File: src/rtl/ultrasound_pkg.sv
// Shared state encodings and default parameter values for the ultrasound scanner.
// Purely declarative: no logic, no latency, no flow control.
package ultrasound_pkg;

    typedef enum logic [2:0] {
        S_IDLE      = 3'd0,
        S_POWER     = 3'd1,
        S_TRIGGER   = 3'd2,
        S_WAIT_ECHO = 3'd3,
        S_MEASURE   = 3'd4,
        S_STORE     = 3'd5,
        S_NEXT      = 3'd6,
        S_REPORT    = 3'd7
    } state_e;

    localparam int DEF_NUM_CH         = 10;
    localparam int DEF_NUM_SAMPLES    = 3;
    localparam int DEF_DIST_W         = 8;
    localparam int DEF_TRIG_CYCLES    = 5;
    localparam int DEF_SETTLE_CYCLES  = 4;
    localparam int DEF_TIMEOUT_CYCLES = 1024;

endpackage

File: src/rtl/ultrasound_array_scanner_if.sv
// Scanner control/sensor bundle; master = controller side, slave = scanner.
// Plain wires, no latency; the start pulse is only honoured while the scanner is idle.
interface ultrasound_array_scanner_if #(
    parameter int NUM_CH = ultrasound_pkg::DEF_NUM_CH,
    parameter int DIST_W = ultrasound_pkg::DEF_DIST_W
);
    localparam int CH_W = $clog2(NUM_CH);

    logic                     calculate;
    logic [NUM_CH-1:0]        channel_mask;
    logic [NUM_CH-1:0]        ultrasound_signals;
    logic [NUM_CH-1:0]        ultrasound_commands;
    logic [NUM_CH-1:0]        ultrasound_power;
    logic [CH_W+DIST_W-1:0]   rover_location;
    logic                     valid_location;
    logic                     done;
    logic                     busy;
    logic [2:0]               state;

    modport master (
        output calculate, channel_mask, ultrasound_signals,
        input  ultrasound_commands, ultrasound_power, rover_location,
               valid_location, done, busy, state
    );

    modport slave (
        input  calculate, channel_mask, ultrasound_signals,
        output ultrasound_commands, ultrasound_power, rover_location,
               valid_location, done, busy, state
    );

endinterface

File: src/rtl/ultrasound_median_sorter.sv
// Insertion-sorted sample buffer; an insert is visible in the sorted array and median the next cycle.
// No backpressure: inserts beyond NUM_SAMPLES are dropped.
module ultrasound_median_sorter #(
    parameter int NUM_SAMPLES = 3,
    parameter int DIST_W      = 8
) (
    input  logic              clock,
    input  logic              reset,
    input  logic              clear_i,
    input  logic              insert_i,
    input  logic [DIST_W-1:0] sample_i,
    output logic [DIST_W-1:0] median_o
);
    localparam int CNT_W = $clog2(NUM_SAMPLES + 1);

    logic [DIST_W-1:0]      sbuf_q [NUM_SAMPLES];
    logic [DIST_W-1:0]      sbuf_d [NUM_SAMPLES];
    logic [CNT_W-1:0]       cnt_q, cnt_d;
    logic [NUM_SAMPLES-1:0] stay;

    always_comb begin
        sbuf_d = sbuf_q;
        cnt_d  = cnt_q;
        stay   = '0;
        for (int i = 0; i < NUM_SAMPLES; i++) begin
            stay[i] = (i < int'(cnt_q)) && (sbuf_q[i] <= sample_i);
        end
        if (clear_i) begin
            for (int i = 0; i < NUM_SAMPLES; i++) sbuf_d[i] = '0;
            cnt_d = '0;
        end else if (insert_i && (int'(cnt_q) < NUM_SAMPLES)) begin
            // stay[] is a prefix mask: entries <= sample keep place, the rest shift up one slot
            sbuf_d[0] = stay[0] ? sbuf_q[0] : sample_i;
            for (int i = 1; i < NUM_SAMPLES; i++) begin
                sbuf_d[i] = stay[i] ? sbuf_q[i] : (stay[i-1] ? sample_i : sbuf_q[i-1]);
            end
            cnt_d = cnt_q + 1'b1;
        end
    end

    always_ff @(posedge clock or posedge reset) begin
        if (reset) begin
            for (int i = 0; i < NUM_SAMPLES; i++) sbuf_q[i] <= '0;
            cnt_q <= '0;
        end else begin
            sbuf_q <= sbuf_d;
            cnt_q  <= cnt_d;
        end
    end

    assign median_o = sbuf_q[NUM_SAMPLES/2];

endmodule

File: src/rtl/ultrasound_array_scanner.sv
// Scans enabled ultrasound channels, takes a median echo distance per channel, reports the closest.
// Multi-cycle scan; calculate is ignored while busy, all outputs are registered.
module ultrasound_array_scanner
    import ultrasound_pkg::*;
#(
    parameter int NUM_CH         = DEF_NUM_CH,
    parameter int NUM_SAMPLES    = DEF_NUM_SAMPLES,
    parameter int DIST_W         = DEF_DIST_W,
    parameter int TRIG_CYCLES    = DEF_TRIG_CYCLES,
    parameter int SETTLE_CYCLES  = DEF_SETTLE_CYCLES,
    parameter int TIMEOUT_CYCLES = DEF_TIMEOUT_CYCLES
) (
    input  logic clock,
    input  logic reset,
    ultrasound_array_scanner_if.slave bus
);
    localparam int CH_W  = $clog2(NUM_CH);
    localparam int CNT_W = $clog2(TIMEOUT_CYCLES + 1);
    localparam int NS_W  = $clog2(NUM_SAMPLES + 1);
    localparam logic [DIST_W-1:0] DIST_MAX = '1;
    localparam logic [NUM_CH-1:0] ONE_HOT0 = {{(NUM_CH-1){1'b0}}, 1'b1};

    state_e             state_q, state_d;
    logic [NUM_CH-1:0]  mask_q, mask_d;
    logic [CH_W-1:0]    ch_q, ch_d, first_ch, nxt_ch;
    logic [CNT_W-1:0]   cnt_q, cnt_d;
    logic [NS_W-1:0]    nsamp_q, nsamp_d;
    logic [DIST_W-1:0]  samp_q, samp_d, best_dist_q, best_dist_d, median, half_sat;
    logic [CH_W-1:0]    best_ch_q, best_ch_d;
    logic               best_vld_q, best_vld_d;
    logic [NUM_CH-1:0]  sync1_q, sync2_q, prev_q, cmd_q, cmd_d, pwr_q, pwr_d;
    logic [CH_W+DIST_W-1:0] loc_q, loc_d;
    logic               vld_q, vld_d, done_q, done_d, busy_q, busy_d;
    logic               first_found, nxt_found, echo_lvl, echo_rise, sort_clr, sort_ins;
    logic [31:0]        half_w;

    ultrasound_median_sorter #(.NUM_SAMPLES(NUM_SAMPLES), .DIST_W(DIST_W)) u_sorter (
        .clock   (clock),
        .reset   (reset),
        .clear_i (sort_clr),
        .insert_i(sort_ins),
        .sample_i(samp_q),
        .median_o(median)
    );

    // Descending loops leave the lowest qualifying index as the final assignment
    always_comb begin
        first_found = 1'b0;
        first_ch    = '0;
        nxt_found   = 1'b0;
        nxt_ch      = '0;
        for (int i = NUM_CH-1; i >= 0; i--) begin
            if (bus.channel_mask[i]) begin
                first_found = 1'b1;
                first_ch    = CH_W'(i);
            end
            if (mask_q[i] && (i > int'(ch_q))) begin
                nxt_found = 1'b1;
                nxt_ch    = CH_W'(i);
            end
        end
    end

    assign echo_lvl  = sync2_q[ch_q];
    assign echo_rise = sync2_q[ch_q] & ~prev_q[ch_q];
    assign half_w    = 32'(cnt_q) >> 1;
    assign half_sat  = (half_w > 32'(DIST_MAX)) ? DIST_MAX : half_w[DIST_W-1:0];

    always_comb begin
        state_d     = state_q;
        mask_d      = mask_q;
        ch_d        = ch_q;
        cnt_d       = cnt_q;
        nsamp_d     = nsamp_q;
        samp_d      = samp_q;
        best_ch_d   = best_ch_q;
        best_dist_d = best_dist_q;
        best_vld_d  = best_vld_q;
        sort_clr    = 1'b0;
        sort_ins    = 1'b0;
        case (state_q)
            S_IDLE: if (bus.calculate) begin
                mask_d      = bus.channel_mask;
                best_ch_d   = '0;
                best_dist_d = DIST_MAX;
                best_vld_d  = 1'b0;
                cnt_d       = '0;
                nsamp_d     = '0;
                sort_clr    = 1'b1;
                ch_d        = first_ch;
                state_d     = first_found ? S_POWER : S_REPORT;
            end
            S_POWER: if (cnt_q == CNT_W'(SETTLE_CYCLES-1)) begin
                cnt_d   = '0;
                state_d = S_TRIGGER;
            end else cnt_d = cnt_q + 1'b1;
            S_TRIGGER: if (cnt_q == CNT_W'(TRIG_CYCLES-1)) begin
                cnt_d   = '0;
                state_d = S_WAIT_ECHO;
            end else cnt_d = cnt_q + 1'b1;
            S_WAIT_ECHO: if (echo_rise) begin
                cnt_d   = CNT_W'(1);
                state_d = S_MEASURE;
            end else if (cnt_q == CNT_W'(TIMEOUT_CYCLES-1)) begin
                samp_d  = DIST_MAX;
                state_d = S_STORE;
            end else cnt_d = cnt_q + 1'b1;
            S_MEASURE: if (!echo_lvl) begin
                samp_d  = half_sat;
                state_d = S_STORE;
            end else if (cnt_q == CNT_W'(TIMEOUT_CYCLES-1)) begin
                samp_d  = DIST_MAX;
                state_d = S_STORE;
            end else cnt_d = cnt_q + 1'b1;
            S_STORE: begin
                sort_ins = 1'b1;
                cnt_d    = '0;
                if (int'(nsamp_q) + 1 < NUM_SAMPLES) begin
                    nsamp_d = nsamp_q + 1'b1;
                    state_d = S_TRIGGER;
                end else state_d = S_NEXT;
            end
            S_NEXT: begin
                if ((median < DIST_MAX) && (median < best_dist_q)) begin
                    best_ch_d   = ch_q;
                    best_dist_d = median;
                    best_vld_d  = 1'b1;
                end
                if (nxt_found) begin
                    ch_d     = nxt_ch;
                    cnt_d    = '0;
                    nsamp_d  = '0;
                    sort_clr = 1'b1;
                    state_d  = S_POWER;
                end else state_d = S_REPORT;
            end
            S_REPORT: state_d = S_IDLE;
            default:  state_d = S_IDLE;
        endcase
    end

    // Output registers are loaded from next-state values so they line up with state_q
    always_comb begin
        pwr_d  = (state_d inside {S_POWER, S_TRIGGER, S_WAIT_ECHO, S_MEASURE, S_STORE, S_NEXT})
                 ? (ONE_HOT0 << ch_d) : '0;
        cmd_d  = (state_d == S_TRIGGER) ? (ONE_HOT0 << ch_d) : '0;
        done_d = (state_d == S_REPORT);
        busy_d = (state_d != S_IDLE);
        loc_d  = loc_q;
        vld_d  = vld_q;
        if (state_d == S_REPORT) begin
            loc_d = best_vld_d ? {best_ch_d, best_dist_d} : '0;
            vld_d = best_vld_d;
        end
    end

    always_ff @(posedge clock or posedge reset) begin
        if (reset) begin
            state_q     <= S_IDLE;
            mask_q      <= '0;
            ch_q        <= '0;
            cnt_q       <= '0;
            nsamp_q     <= '0;
            samp_q      <= '0;
            best_ch_q   <= '0;
            best_dist_q <= DIST_MAX;
            best_vld_q  <= 1'b0;
            sync1_q     <= '0;
            sync2_q     <= '0;
            prev_q      <= '0;
            cmd_q       <= '0;
            pwr_q       <= '0;
            loc_q       <= '0;
            vld_q       <= 1'b0;
            done_q      <= 1'b0;
            busy_q      <= 1'b0;
        end else begin
            state_q     <= state_d;
            mask_q      <= mask_d;
            ch_q        <= ch_d;
            cnt_q       <= cnt_d;
            nsamp_q     <= nsamp_d;
            samp_q      <= samp_d;
            best_ch_q   <= best_ch_d;
            best_dist_q <= best_dist_d;
            best_vld_q  <= best_vld_d;
            sync1_q     <= bus.ultrasound_signals;
            sync2_q     <= sync1_q;
            prev_q      <= sync2_q;
            cmd_q       <= cmd_d;
            pwr_q       <= pwr_d;
            loc_q       <= loc_d;
            vld_q       <= vld_d;
            done_q      <= done_d;
            busy_q      <= busy_d;
        end
    end

    assign bus.ultrasound_commands = cmd_q;
    assign bus.ultrasound_power    = pwr_q;
    assign bus.rover_location      = loc_q;
    assign bus.valid_location      = vld_q;
    assign bus.done                = done_q;
    assign bus.busy                = busy_q;
    assign bus.state               = state_q;

endmodule
File: src/flat_wrapper.sv
// flat-port wrapper written by rule: the top's interface ports become plain ports
module ultrasound_array_scanner_flat import ultrasound_pkg::*;
#(
    parameter int NUM_CH         = DEF_NUM_CH,
    parameter int NUM_SAMPLES    = DEF_NUM_SAMPLES,
    parameter int DIST_W         = DEF_DIST_W,
    parameter int TRIG_CYCLES    = DEF_TRIG_CYCLES,
    parameter int SETTLE_CYCLES  = DEF_SETTLE_CYCLES,
    parameter int TIMEOUT_CYCLES = DEF_TIMEOUT_CYCLES
)
  (clock, reset, bus_calculate, bus_channel_mask, bus_ultrasound_signals, bus_ultrasound_commands, bus_ultrasound_power, bus_rover_location, bus_valid_location, bus_done, bus_busy, bus_state);
  ultrasound_array_scanner_if #(.NUM_CH(NUM_CH), .DIST_W(DIST_W)) bus_i ();
  input  logic clock;
  input  logic reset;
  input wire logic [$bits(bus_i.calculate)-1:0] bus_calculate;
  input wire logic [$bits(bus_i.channel_mask)-1:0] bus_channel_mask;
  input wire logic [$bits(bus_i.ultrasound_signals)-1:0] bus_ultrasound_signals;
  output wire logic [$bits(bus_i.ultrasound_commands)-1:0] bus_ultrasound_commands;
  output wire logic [$bits(bus_i.ultrasound_power)-1:0] bus_ultrasound_power;
  output wire logic [$bits(bus_i.rover_location)-1:0] bus_rover_location;
  output wire logic [$bits(bus_i.valid_location)-1:0] bus_valid_location;
  output wire logic [$bits(bus_i.done)-1:0] bus_done;
  output wire logic [$bits(bus_i.busy)-1:0] bus_busy;
  output wire logic [$bits(bus_i.state)-1:0] bus_state;
  assign bus_i.calculate = bus_calculate;
  assign bus_i.channel_mask = bus_channel_mask;
  assign bus_i.ultrasound_signals = bus_ultrasound_signals;
  assign bus_ultrasound_commands = bus_i.ultrasound_commands;
  assign bus_ultrasound_power = bus_i.ultrasound_power;
  assign bus_rover_location = bus_i.rover_location;
  assign bus_valid_location = bus_i.valid_location;
  assign bus_done = bus_i.done;
  assign bus_busy = bus_i.busy;
  assign bus_state = bus_i.state;
  ultrasound_array_scanner #(.NUM_CH(NUM_CH), .NUM_SAMPLES(NUM_SAMPLES), .DIST_W(DIST_W), .TRIG_CYCLES(TRIG_CYCLES), .SETTLE_CYCLES(SETTLE_CYCLES), .TIMEOUT_CYCLES(TIMEOUT_CYCLES)) u_core (.clock(clock), .reset(reset), .bus(bus_i));
endmodule
File: config.mk
export PLATFORM = ihp-sg13g2
export DESIGN_NAME = ultrasound_array_scanner_flat
export DESIGN_NICKNAME = d
export VERILOG_FILES = /design/src/rtl/ultrasound_pkg.sv /design/src/rtl/ultrasound_array_scanner_if.sv /design/src/rtl/ultrasound_median_sorter.sv /design/src/rtl/ultrasound_array_scanner.sv /design/src/flat_wrapper.sv
export SDC_FILE = /design/constraint.sdc
export NUM_CORES = 1
export LEC_CHECK = 0
export ABC_AREA = 1
export BUFFER_PORTS_ARGS = -buffer_cell sg13g2_buf_4
export CAP_MARGIN = 10
export CORE_MARGIN = 25
export CORE_UTILIZATION = 40
export DETAILED_ROUTE_END_ITERATION = 16
export SLEW_MARGIN = 20
export SYNTH_ARGS = -nofsm -noshare
export SYNTH_HDL_FRONTEND = slang
export SYNTH_SLANG_ARGS = --single-unit
File: constraint.sdc
create_clock -name clock -period 4.02 [get_ports clock]
set_input_delay 0.201 -clock clock [delete_from_list [all_inputs] [get_ports clock]]
set_output_delay 0.201 -clock clock [all_outputs]
set_load 0.1 [all_outputs]
Word-level counts from Yosys, hierarchy flattened
Cells that the tools add are included.
- shift-type cells: 1
- equality and inequality tests: 25
- reduce and logical (&&, ||, !) cells: 28
- mux-type cells: 97
- bitwise operators: 2
- $lt $le $gt $ge: 21
- add/subtract/negate cells: 4
- operators by type and width (operator ; number):
    4-bit two-way mux ; 23
    8-bit two-way mux ; 11
    11-bit two-way mux ; 7
    11-bit one-hot mux with 7 select lines ; 1
    24-bit two-way mux ; 2
    32-bit by 3-bit less-than comparator with 1-bit output (second input constant) ; 1
    8-bit one-hot mux with 2 select lines ; 2
    3-bit two-way mux ; 9
    1-bit two-way mux ; 26
    3-bit == test (second input constant) ; 8
    8-bit <= comparator ; 3
    3-bit one-hot mux with 8 select lines ; 1
    10-bit two-way mux ; 2
    3-bit by 4-bit greater-than comparator with 1-bit output (first input constant) ; 4
    4-bit one-hot mux with 2 select lines ; 2
    1-bit logical AND ; 14
    3-bit by 2-bit == test with 1-bit output (second input constant) ; 4
    12-bit two-way mux ; 1
    2-bit by 1-bit inequality test with 1-bit output (second input constant) ; 6
    11-bit by 1-bit adder with 11-bit output (second input constant) ; 1
    11-bit by 10-bit == test with 1-bit output (second input constant) ; 1
    11-bit by 2-bit == test with 1-bit output (second input constant) ; 1
    11-bit by 3-bit == test with 1-bit output (second input constant) ; 1
    10-bit by 8-bit greater-than comparator with 1-bit output (second input constant) ; 1
    other kinds (27) ; 46
- output and inout bits: 38
- input bits: 23
- flip-flop bits (word level): 142

Depth between registers and ports, before layout
Gate-level depths: netlist (run 1).
- depth after elaboration: 16
- mapped depth: 19

Modules after synthesis
A second synthesis (run 1) with hierarchy kept.
- cell total of the unflattened synthesis: 795
- area total of the unflattened synthesis: 12117.7 sq um
- modules (own cells, without submodules) (module ; instances ; sequential area each (sq um) ; cells each ; area an instance (sq um)):
    ultrasound_array_scanner ; 1 ; 5633.7 ; 606 ; 9857.3
    ultrasound_median_sorter ; 1 ; 881.8 ; 189 ; 2260.4

Worst setup path before layout (run 1)
OpenSTA, ideal clock, no wires.
- path type: register to register
- start: register u_core.state_q[0] (netlist: u_core.bus.state[0])
- end: register u_core.pwr_q[4] (netlist: u_core.bus.ultrasound_power[4])
- data required time: 3.894 ns
- slack: 2.327 ns
- clock period less this slack: 1.693 ns
- cell stages (with the launch flop): 12
- setup time: 0.126 ns
- arrival time: 1.567 ns
- buffers on the path: 0
- cells stage by stage: dfrbpq_1 > inv_1 > nand3_1 > nor2_1 > nand2_1 > nor2_2 > nand2_2 > nand2_2 > nand2_1 > a21oi_1 > nand4_1 > a21oi_2
- longest elaborated chain between the ends: 6
- elaborated cells on any way between the ends: 25
- ends and longest elaborated chain (item ; line ; text):
    start: declaration ; ultrasound_array_scanner.sv:23 ; state_e state_q, state_d;
    start signal: assignment ; ultrasound_array_scanner.sv:178 ; state_q <= state_d;
    3-bit two-way mux ; ultrasound_array_scanner.sv:104, ultrasound_array_scanner.sv:111 ;
    3-bit two-way mux, on equally long branches ; ultrasound_array_scanner.sv:108, ultrasound_array_scanner.sv:101 ;
    3-bit one-hot mux with 8 select lines ; ultrasound_array_scanner.sv:81 ; case (state_q)
    3-bit by 1-bit == test with 1-bit output, or another cell as far along ; ultrasound_array_scanner.sv:144 ; pwr_d = (state_d inside {S_POWER, S_TRIGGER, S_WAIT_ECHO, S_MEASURE, S_STORE, S_NEXT})
    6-bit nonzero test ; ultrasound_array_scanner.sv:144 ;
    10-bit two-way mux (*) ; ultrasound_array_scanner.sv:145 ; ? (ONE_HOT0 << ch_d) : '0;
    named net u_core.pwr_d[4] ; ultrasound_array_scanner.sv:31 ; logic [NUM_CH-1:0] sync1_q, sync2_q, prev_q, cmd_q, cmd_d, pwr_q, pwr_d;
    end signal: assignment ; ultrasound_array_scanner.sv:191 ; pwr_q <= pwr_d;
    end: declaration ; ultrasound_array_scanner.sv:31 ;
Mark *: on every way through the listed nets, which the timed path passes. The rest lies on a longest branch.
A chain may end at the register's enable or synchronous reset.

Final worst setup path (run 1)
- start: register u_core.state_q[1] (netlist: u_core.bus.state[1])
- end: register u_core.loc_q[6] (netlist: u_core.bus.rover_location[6])
- longest elaborated chain between the ends: 4
- elaborated cells on any way between the ends: 19
- ends and longest elaborated chain (item ; line ; text):
    3-bit two-way mux ; ultrasound_array_scanner.sv:104, ultrasound_array_scanner.sv:111 ;
    3-bit two-way mux, on equally long branches ; ultrasound_array_scanner.sv:108, ultrasound_array_scanner.sv:101 ;
    3-bit one-hot mux with 8 select lines (*) ; ultrasound_array_scanner.sv:81 ;
    3-bit == test (*) ; - ;
    named net u_core.done_d ; ultrasound_array_scanner.sv:33 ; logic vld_q, vld_d, done_q, done_d, busy_q, busy_d;
    end signal: assignment ; ultrasound_array_scanner.sv:192 ; loc_q <= loc_d;
    end: declaration ; ultrasound_array_scanner.sv:32 ; logic [CH_W+DIST_W-1:0] loc_q, loc_d;
Marked as above.

==> reports/metrics.cfg, run 1 <==
[critical_path]
reg2reg_setup_slack_ps = 1970
startpoint_type = register
crit_type = register to register
crit_required_ps = 4260
arrival_ps = 2290
r2r_cells = 14
cp-startpoint = u_core.bus.state[1]
worstSetupEndpoint = u_core.bus.rover_location[6]
critPathMaxStageDelay_ps = 220
path_max_fanout = 8
rr_startpoint = u_core.bus.state[1]
crit_top_cell = nand2_1
reg2reg_to = u_core.bus.rover_location[6]
crit_slowest_cell = dfrbpq_1
end_kind = register
crit_chain = nor2_1, nand2_1, nor2_2, nand2b_1, nor2_1, nand3_1, nor2b_1, inv_1, nand2_1, inv_1, a21oi_2, buf_1, nand3_1, nand2_1

[pwr]
peakVddDrop_mv = 6.48
p_comb_share_pct = 22.9
swShare_pct = 27.6
power.share.sequential_pct = 44.8
power_density_nw_per_um2 = 359
leakage_uw = 0.966
p_int_uw = 3720
total_power_uw = 5140
clkPwrFrac_pct = 32.3
p_sw_uw = 1420

[yosys]
synthCells = 755
syn_area_um2 = 11700
syn_nets = 778
ys.flop_type = dfrbpq_1
synth-seq-cells = 133
avgSynthCellArea_um2 = 15.4
synthSimpleGateAreaFrac_pct = 26.3
muxShareOfSynthArea_pct = 0.467
ys_warn_count = 1
synth_comb_area_leader = simple AND/OR/NAND/NOR gates
synth_compound_area_share_pct = 9.83
synthXorXnorAreaFrac_pct = 0.498
seq_area_frac_synth_pct = 55.9
yosys.cell_types.count = 30

[final_layout]
finalNonFillerCells = 901
area_growth_pct = 22.9
seq_area_um2 = 6520
nets = 921
n_fill_cell = 1621
antenna-diode-count = 0
multi_input_area_um2 = 4330
drive_gt1_share_pct = 16.3

[cts]
cts_buffers = 49
cts_root_buf = buf_8
path_clk_slew_ps = 20
cts_sinks = 133
cts_tree = built
clock_latency_ps = 370
ctsLongestPathBuffers = 3
cts-htree-levels = 5

[sta]
fmax_mhz = 488
layout_min_cycle_time_ps = 2050
worst_slack_ps = 1970
finalHoldViolCount = 0
drv_slew = 0
min_period_over_period_pct = 51.0
slew-limit-headroom_pct = 85.0
fin_skew_ps = 6.31
rsz0062_at_grt = false
finalSetupViolCount = 0
tightestPinTransition_ps = 376
final.setup.tns_ps = 0
drv_fanout = 1

[drt]
avgViaCountPerCell = 5.87
drt-pass1-iter-count = 5
drt_wl_total_mm = 21.6
drc = 0
drt_iter0_markers = 241
ant_nets = 0
wl_per_cell_um = 24.0
vias = 5292

[floorplanning]
core_um2 = 28300
rows = 44
die_w_um = 221
die-area_um2 = 48700
start_util_pct = 41.2
io_pins = 61
tap-cell-count = 0
fp.dieH_um = 221

[global_route]
grt_pass1_wl_mm = 35.0
grt_usage_pct = 6.20
grt_max_degree = 17
overflow = 0
antenna_found_initial = 0
grt_pass1_vias = 5564

[placed_design]
gp_congestion = 0.511
port_buffers = 60
dp_slack_ps = 1920
dp_hpwl_mm = 16.5
dp.cells = 834

[run_status]
violations = max-fanout violations
status = finished with violations

[worst_hold_path]
min_path_type = primary input to register
worstHoldPathCells = 3

[run]
cap_viol_max_count = 0

[worst min-delay path by stage]
stage | from | to | slack (ps)
finish | bus_channel_mask[5] | u_core.mask_q[5] | 20
floorplan | u_core.sync1_q[0] | u_core.sync2_q[0] | 180
global placement | u_core.sync1_q[0] | u_core.sync2_q[0] | 180
CTS | bus_channel_mask[4] | u_core.mask_q[4] | 7
detailed placement | u_core.sync1_q[7] | u_core.sync2_q[7] | 180
global route | bus_channel_mask[4] | u_core.mask_q[4] | 5
[worst max-delay path: cells and delay by family, from the launching register on]
| family | cells | cell delay, ps |
|---|---|---|
| AOI/OAI and AO/OA | 1 | 180 |
| buffers and inverters | 3 | 430 |
| DFF | 1 | 220 |
| and+or+nand+nor | 10 | 1090 |
[Yosys cell counts (5+ instances only)]
| master | instances | area, um^2 |
|---|---|---|
| a21oi_2 | 12 | 174 |
| inv_1 | 95 | 517 |
| buf_1 | 9 | 65.3 |
| inv_2 | 6 | 43.5 |
| nand2_2 | 8 | 87.1 |
| a21oi_1 | 37 | 336 |
| nand2_1 | 179 | 1300 |
| a22oi_1 | 22 | 239 |
| dfrbpq_1 | 133 | 6520 |
| nand4_1 | 8 | 87.1 |
| nor3_1 | 17 | 154 |
| o21ai_1 | 41 | 372 |
| nand2b_1 | 16 | 145 |
| nand3_1 | 65 | 590 |
| buf_4 | 5 | 72.6 |
| nor2_1 | 64 | 464 |
| nor2_2 | 6 | 65.3 |
| nor2b_1 | 6 | 54.4 |
[placed cells by master, fill, tap and decap left out]
master,synthesis,layout
a21o_1,2,2
a21oi_1,37,37
a21oi_2,12,12
a22oi_1,22,22
and2_1,1,1
buf_1,9,40
buf_16,0,16
buf_4,5,60
buf_8,2,33
dfrbpq_1,133,133
dlygate4sd3_1,0,13
inv_1,95,100
inv_2,6,6
inv_4,1,1
mux2_1,3,3
nand2_1,179,179
nand2_2,8,8
nand2b_1,16,16
nand3_1,65,65
nand3b_1,2,2
nand4_1,8,8
nor2_1,64,64
nor2_2,6,6
nor2b_1,6,6
nor2b_2,1,1
nor3_1,17,17
nor3_2,4,4
nor4_1,1,1
o21ai_1,41,41
xnor2_1,4,4
[power by group through the flow]
| stage | Clock [uW] | Sequential, uW | Combinational [uW] |
|---|---|---|---|
| 6_report | 1660 | 2300 | 1180 |
| 5_1_grt | 1750 | 2330 | 1310 |
| 4_1_cts | 1680 | 2300 | 1170 |
| 3_5_place_dp | 0 | 2310 | 1160 |
| 3_3_place_gp | 0 | 2310 | 1150 |
| 2_1_floorplan | 0 | 2400 | 812 |
[registers in the layout, summed over array words and instances (netlist names), 8 cells and up]
register                        flops
u_core.u_sorter.median_o            8
u_core.mask_q                       9
u_core.samp_q                       8
u_core.best_dist_q                  8
u_core.bus.ultrasound_power        10
u_core.bus.rover_location          12
u_core.sync2_q                     10
u_core.cnt_q                       11
u_core.sync1_q                     10
u_core.prev_q                      10
u_core.bus.ultrasound_commands     10
u_core.u_sorter.sbuf_q              8
[logic make-up after synthesis]
group	count (synthesis)
buffers and inverters	123
AOI/OAI and AO/OA	114
xor gates and xnor gates	4
DFF	133
and+or+nand+nor	378
muxes	3
[stage by stage]
stage | instance area, um^2 | hold WS, ps | util [%]
3_5_place_dp | 12600 | 184 | 44.5
4_1_cts | 14300 | 6.50 | 50.7
2_1_floorplan | 11700 | 184 | -
5_1_grt | 14300 | 4.87 | 50.7
3_3_place_gp | 12600 | 184 | 44.5
6_report | 14300 | 22.3 | 50.7
[layout make-up]
| class | instances | share of cell area [%] |
|---|---|---|
| Clock buffer | 49 | 10.5 |
| Clock inverter | 5 | 0.190 |
| Inverter | 102 | 3.99 |
| Multi-Input combinational cell | 499 | 30.2 |
| Sequential cell | 133 | 45.5 |
| Timing Repair Buffer | 113 | 9.59 |
[repair_timing]
| action | in CTS | in global routing |
|---|---|---|
| hold buffers | 13 | 0 |
| setup buffers | 0 | 0 |
| gates resized for setup | 0 | 0 |
| hold endpoints to repair | 13 | 0 |
[routing by layer]
| layer | part of all wire [%] | vias up | GRT usage, % | routed length [um] |
|---|---|---|---|---|
| Metal1 | - | 2844 | - | - |
| Metal2 | 51 | 2387 | 14.4 | 11100 |
| Metal3 | 47 | 56 | 10.7 | 10100 |
| Metal4 | 1.5 | 5 | 0.0545 | 323 |
| Metal5 | 0.18 | - | 0 | 38 |
Power figures use the tool's default switching activity.
==> run 2, diff against run 1 <==
clock period = 1.95 ns   (was 4.02 ns; I/O delays follow)
==> run 2 against run 1 <==
  * Critical endpoint is now u_core.bus.ultrasound_power[4]
  * Total power rose by 110%
  * Register-to-register slack got worse by 1800 ps
  * Maximum frequency up 15%
  * Routed wire length is 1.2% higher
  * Critical path depth fell by 2
  * Die area stayed put
  * Final cell count up 2.4%
  * Clock power increased by 110%
  * The run still ends with max-fanout violations unresolved
  * Via count about the same
==> reports/metrics.cfg, run 2 (synthesis gave the netlist of run 1 again) <==
[sta]
finalSetupViolCount = 0  ; unchanged
worst_slack_ps = 171  ; -1800 ps
holdWs_ps = 102  ; +79.6 ps
fmax_mhz = 562  ; +15%
drv_fanout = 1  ; unchanged
slew-limit-headroom_pct = 86.1  ; +1.1 points
finalHoldViolCount = 0  ; unchanged
drv_slew = 0  ; unchanged
tightestPinTransition_ps = 348  ; -27.8 ps
fin_skew_ps = 5.09  ; -1.21 ps
min_period_over_period_pct = 91.2  ; +40 points
layout_min_cycle_time_ps = 1780  ; -270 ps

[floorplanning]
core_um2 = 28300  ; unchanged
io_pins = 61  ; unchanged
fp.dieH_um = 221  ; unchanged
die-area_um2 = 48700  ; unchanged
tap-cell-count = 0  ; unchanged
rows = 44  ; unchanged
start_util_pct = 41.2  ; unchanged
die_w_um = 221  ; unchanged

[pwr]
leakage_uw = 0.950  ; -1.7%
power_density_nw_per_um2 = 732  ; +100%
total_power_uw = 10700  ; +110%
peakVddDrop_mv = 16.9  ; +160%

[run]
cap_viol_max_count = 0  ; unchanged

[placed_design]
gp_congestion = 0.513  ; +0.37%
dp_slack_ps = 124  ; -1790 ps
dp.cells = 847  ; +1.6%
dp_hpwl_mm = 16.5  ; +0.17%
dpl_cell_area_um2 = 12700  ; +0.92%
port_buffers = 60  ; unchanged

[final_layout]
fin_area_um2 = 14600  ; +1.9%
drive_gt1_share_pct = 17.1  ; +0.80 points
nets = 943  ; +2.4%
layout_commonest_cell = nand2_1
most-common-layout-cells = 179 x nand2_1, 132 x dfrbpq_1, 98 x inv_1, 65 x nand3_1, 64 x nor2_1
n_fill_cell = 1620  ; -0.062%
finalNonFillerCells = 923  ; +2.4%
area_growth_pct = 25.2
largest_register_ffs = 12  ; unchanged
antenna-diode-count = 0  ; unchanged

[run_status]
status = finished with violations
violations = max-fanout violations

[critical_path]
worst-path-buf-inv = 1  ; -2
cp-startpoint = u_core.ch_q[3]
crit_cells = 12  ; -2
path_delay_family = simple AND/OR/NAND/NOR gates
critPathMaxStageDelay_ps = 300  ; +80 ps
worstSetupEndpoint = u_core.bus.ultrasound_power[4]
startpoint_type = register
reg2reg_setup_slack_ps = 170  ; -1800 ps
crit_chain = inv_2, nand2_1, nor2b_1, nor2_1, nand2_1, nor2_2, nand2_2, nand2_2, nand2_1, a21oi_1, nand4_1, a21oi_2
end_kind = register
rr_startpoint = u_core.ch_q[3]
crit_type = register to register
crit_slowest_cell = dfrbpq_1
arrival_ps = 2010  ; -280 ps
path_max_fanout = 8  ; unchanged
crit_required_ps = 2180  ; -2080 ps
r2r_cells = 12  ; -2
crit_top_cell = nand2_1
reg2reg_to = u_core.bus.ultrasound_power[4]

[global_route]
grt_max_degree = 17  ; unchanged
antenna_found_initial = 0  ; unchanged
grt_usage_pct = 6.22  ; +0.024 points
grt_pass1_vias = 5705  ; +2.5%
overflow = 0  ; unchanged
grt_pass1_wl_mm = 35.5  ; +1.3%

[drt]
drt-pass1-iter-count = 4  ; -1
ant_nets = 0  ; unchanged
avgViaCountPerCell = 5.73  ; -2.5%
wl_per_cell_um = 23.7  ; -1.2%
drc = 0  ; unchanged
vias = 5288  ; -0.076%
metal3WireLength_mm = 10.5  ; +3.4%
metal2Wirelength_mm = 11.2  ; +0.71%
dr_wl_metal4_um = 192  ; -41%
drt_wl_total_mm = 21.8  ; +1.2%
drt_iter0_markers = 245  ; +1.7%

[worst_hold_path]
min_path_type = primary input to async pin

[cts]
cts_sinks = 133  ; unchanged
cts_tree = built
cts-htree-levels = 5  ; unchanged
cts_buffers = 49  ; unchanged
clock_latency_ps = 370  ; about the same
ctsLongestPathBuffers = 3  ; unchanged
path_clk_slew_ps = 30  ; about the same
cts_root_buf = buf_8

-- run 2: cell count changes in the layout (fill, tap and decap cells not counted), sizes merged --
cell / before / now
buf: 149 / 165
dlygate4sd3: 13 / 19
-- run 2: where the power goes --
group | switching, uW | internal, uW
sequential | 290 | 4450
clock | 1000 | 2440
combinational | 1660 | 842
total | 2950 | 7730
-- run 2: timing repair --
item,CTS,global route
endpoints found under the setup margin,0,27
hold buffers,19,0
setup buffers,0,3
gates resized for setup,0,6
endpoints found under the hold margin,19,0
-- run 2: tightest hold or removal path, delay by kind of cell --
family / cells / cell delay (ps)
buf+inv: 3 / 260
-- run 2: worst min path at each step --
stage / startpoint / slack [ps] / endpoint / cells after the start
floorplan: bus_ultrasound_signals[0] / 130 / u_core.sync1_q[0] / 0
global placement: u_core.sync1_q[4] / 180 / u_core.sync2_q[4] / 0
detailed placement: u_core.sync1_q[2] / 180 / u_core.sync2_q[2] / 0
CTS: reset / 90 / u_core.sync1_q[5] / 3
global route: reset / 100 / u_core.sync1_q[5] / 3
finish: reset / 100 / u_core.sync1_q[5] / 3
-- run 2: metrics by stage --
stage | TNS (ps) | utilization, %
floorplan | 0 | -
CTS | 0 | 51.4
finish | 0 | 51.6
global placement | 0 | 44.9
global route | -19.7 | 51.6
detailed placement | 0 | 44.9
-- run 2: final cells by class --
| class | count | area [um^2] | area share [%] |
|---|---|---|---|
| multi-input cells | 499 | 4350 | 29.8 |
| flip-flops and latches | 133 | 6520 | 44.7 |
| clock inverters | 5 | 27.2 | 0.187 |
| inverters | 102 | 575 | 3.94 |
| repair buffers | 135 | 1620 | 11.1 |
| clock buffers | 49 | 1500 | 10.3 |
-- run 2: per-layer routing --
metal	up-vias	track usage (%)	share of wire [%]
Metal4	0	0.0182	0.88
Metal5	-	0	0
Metal2	2364	14.4	51
Metal3	33	10.8	48
Metal1	2891	-	-
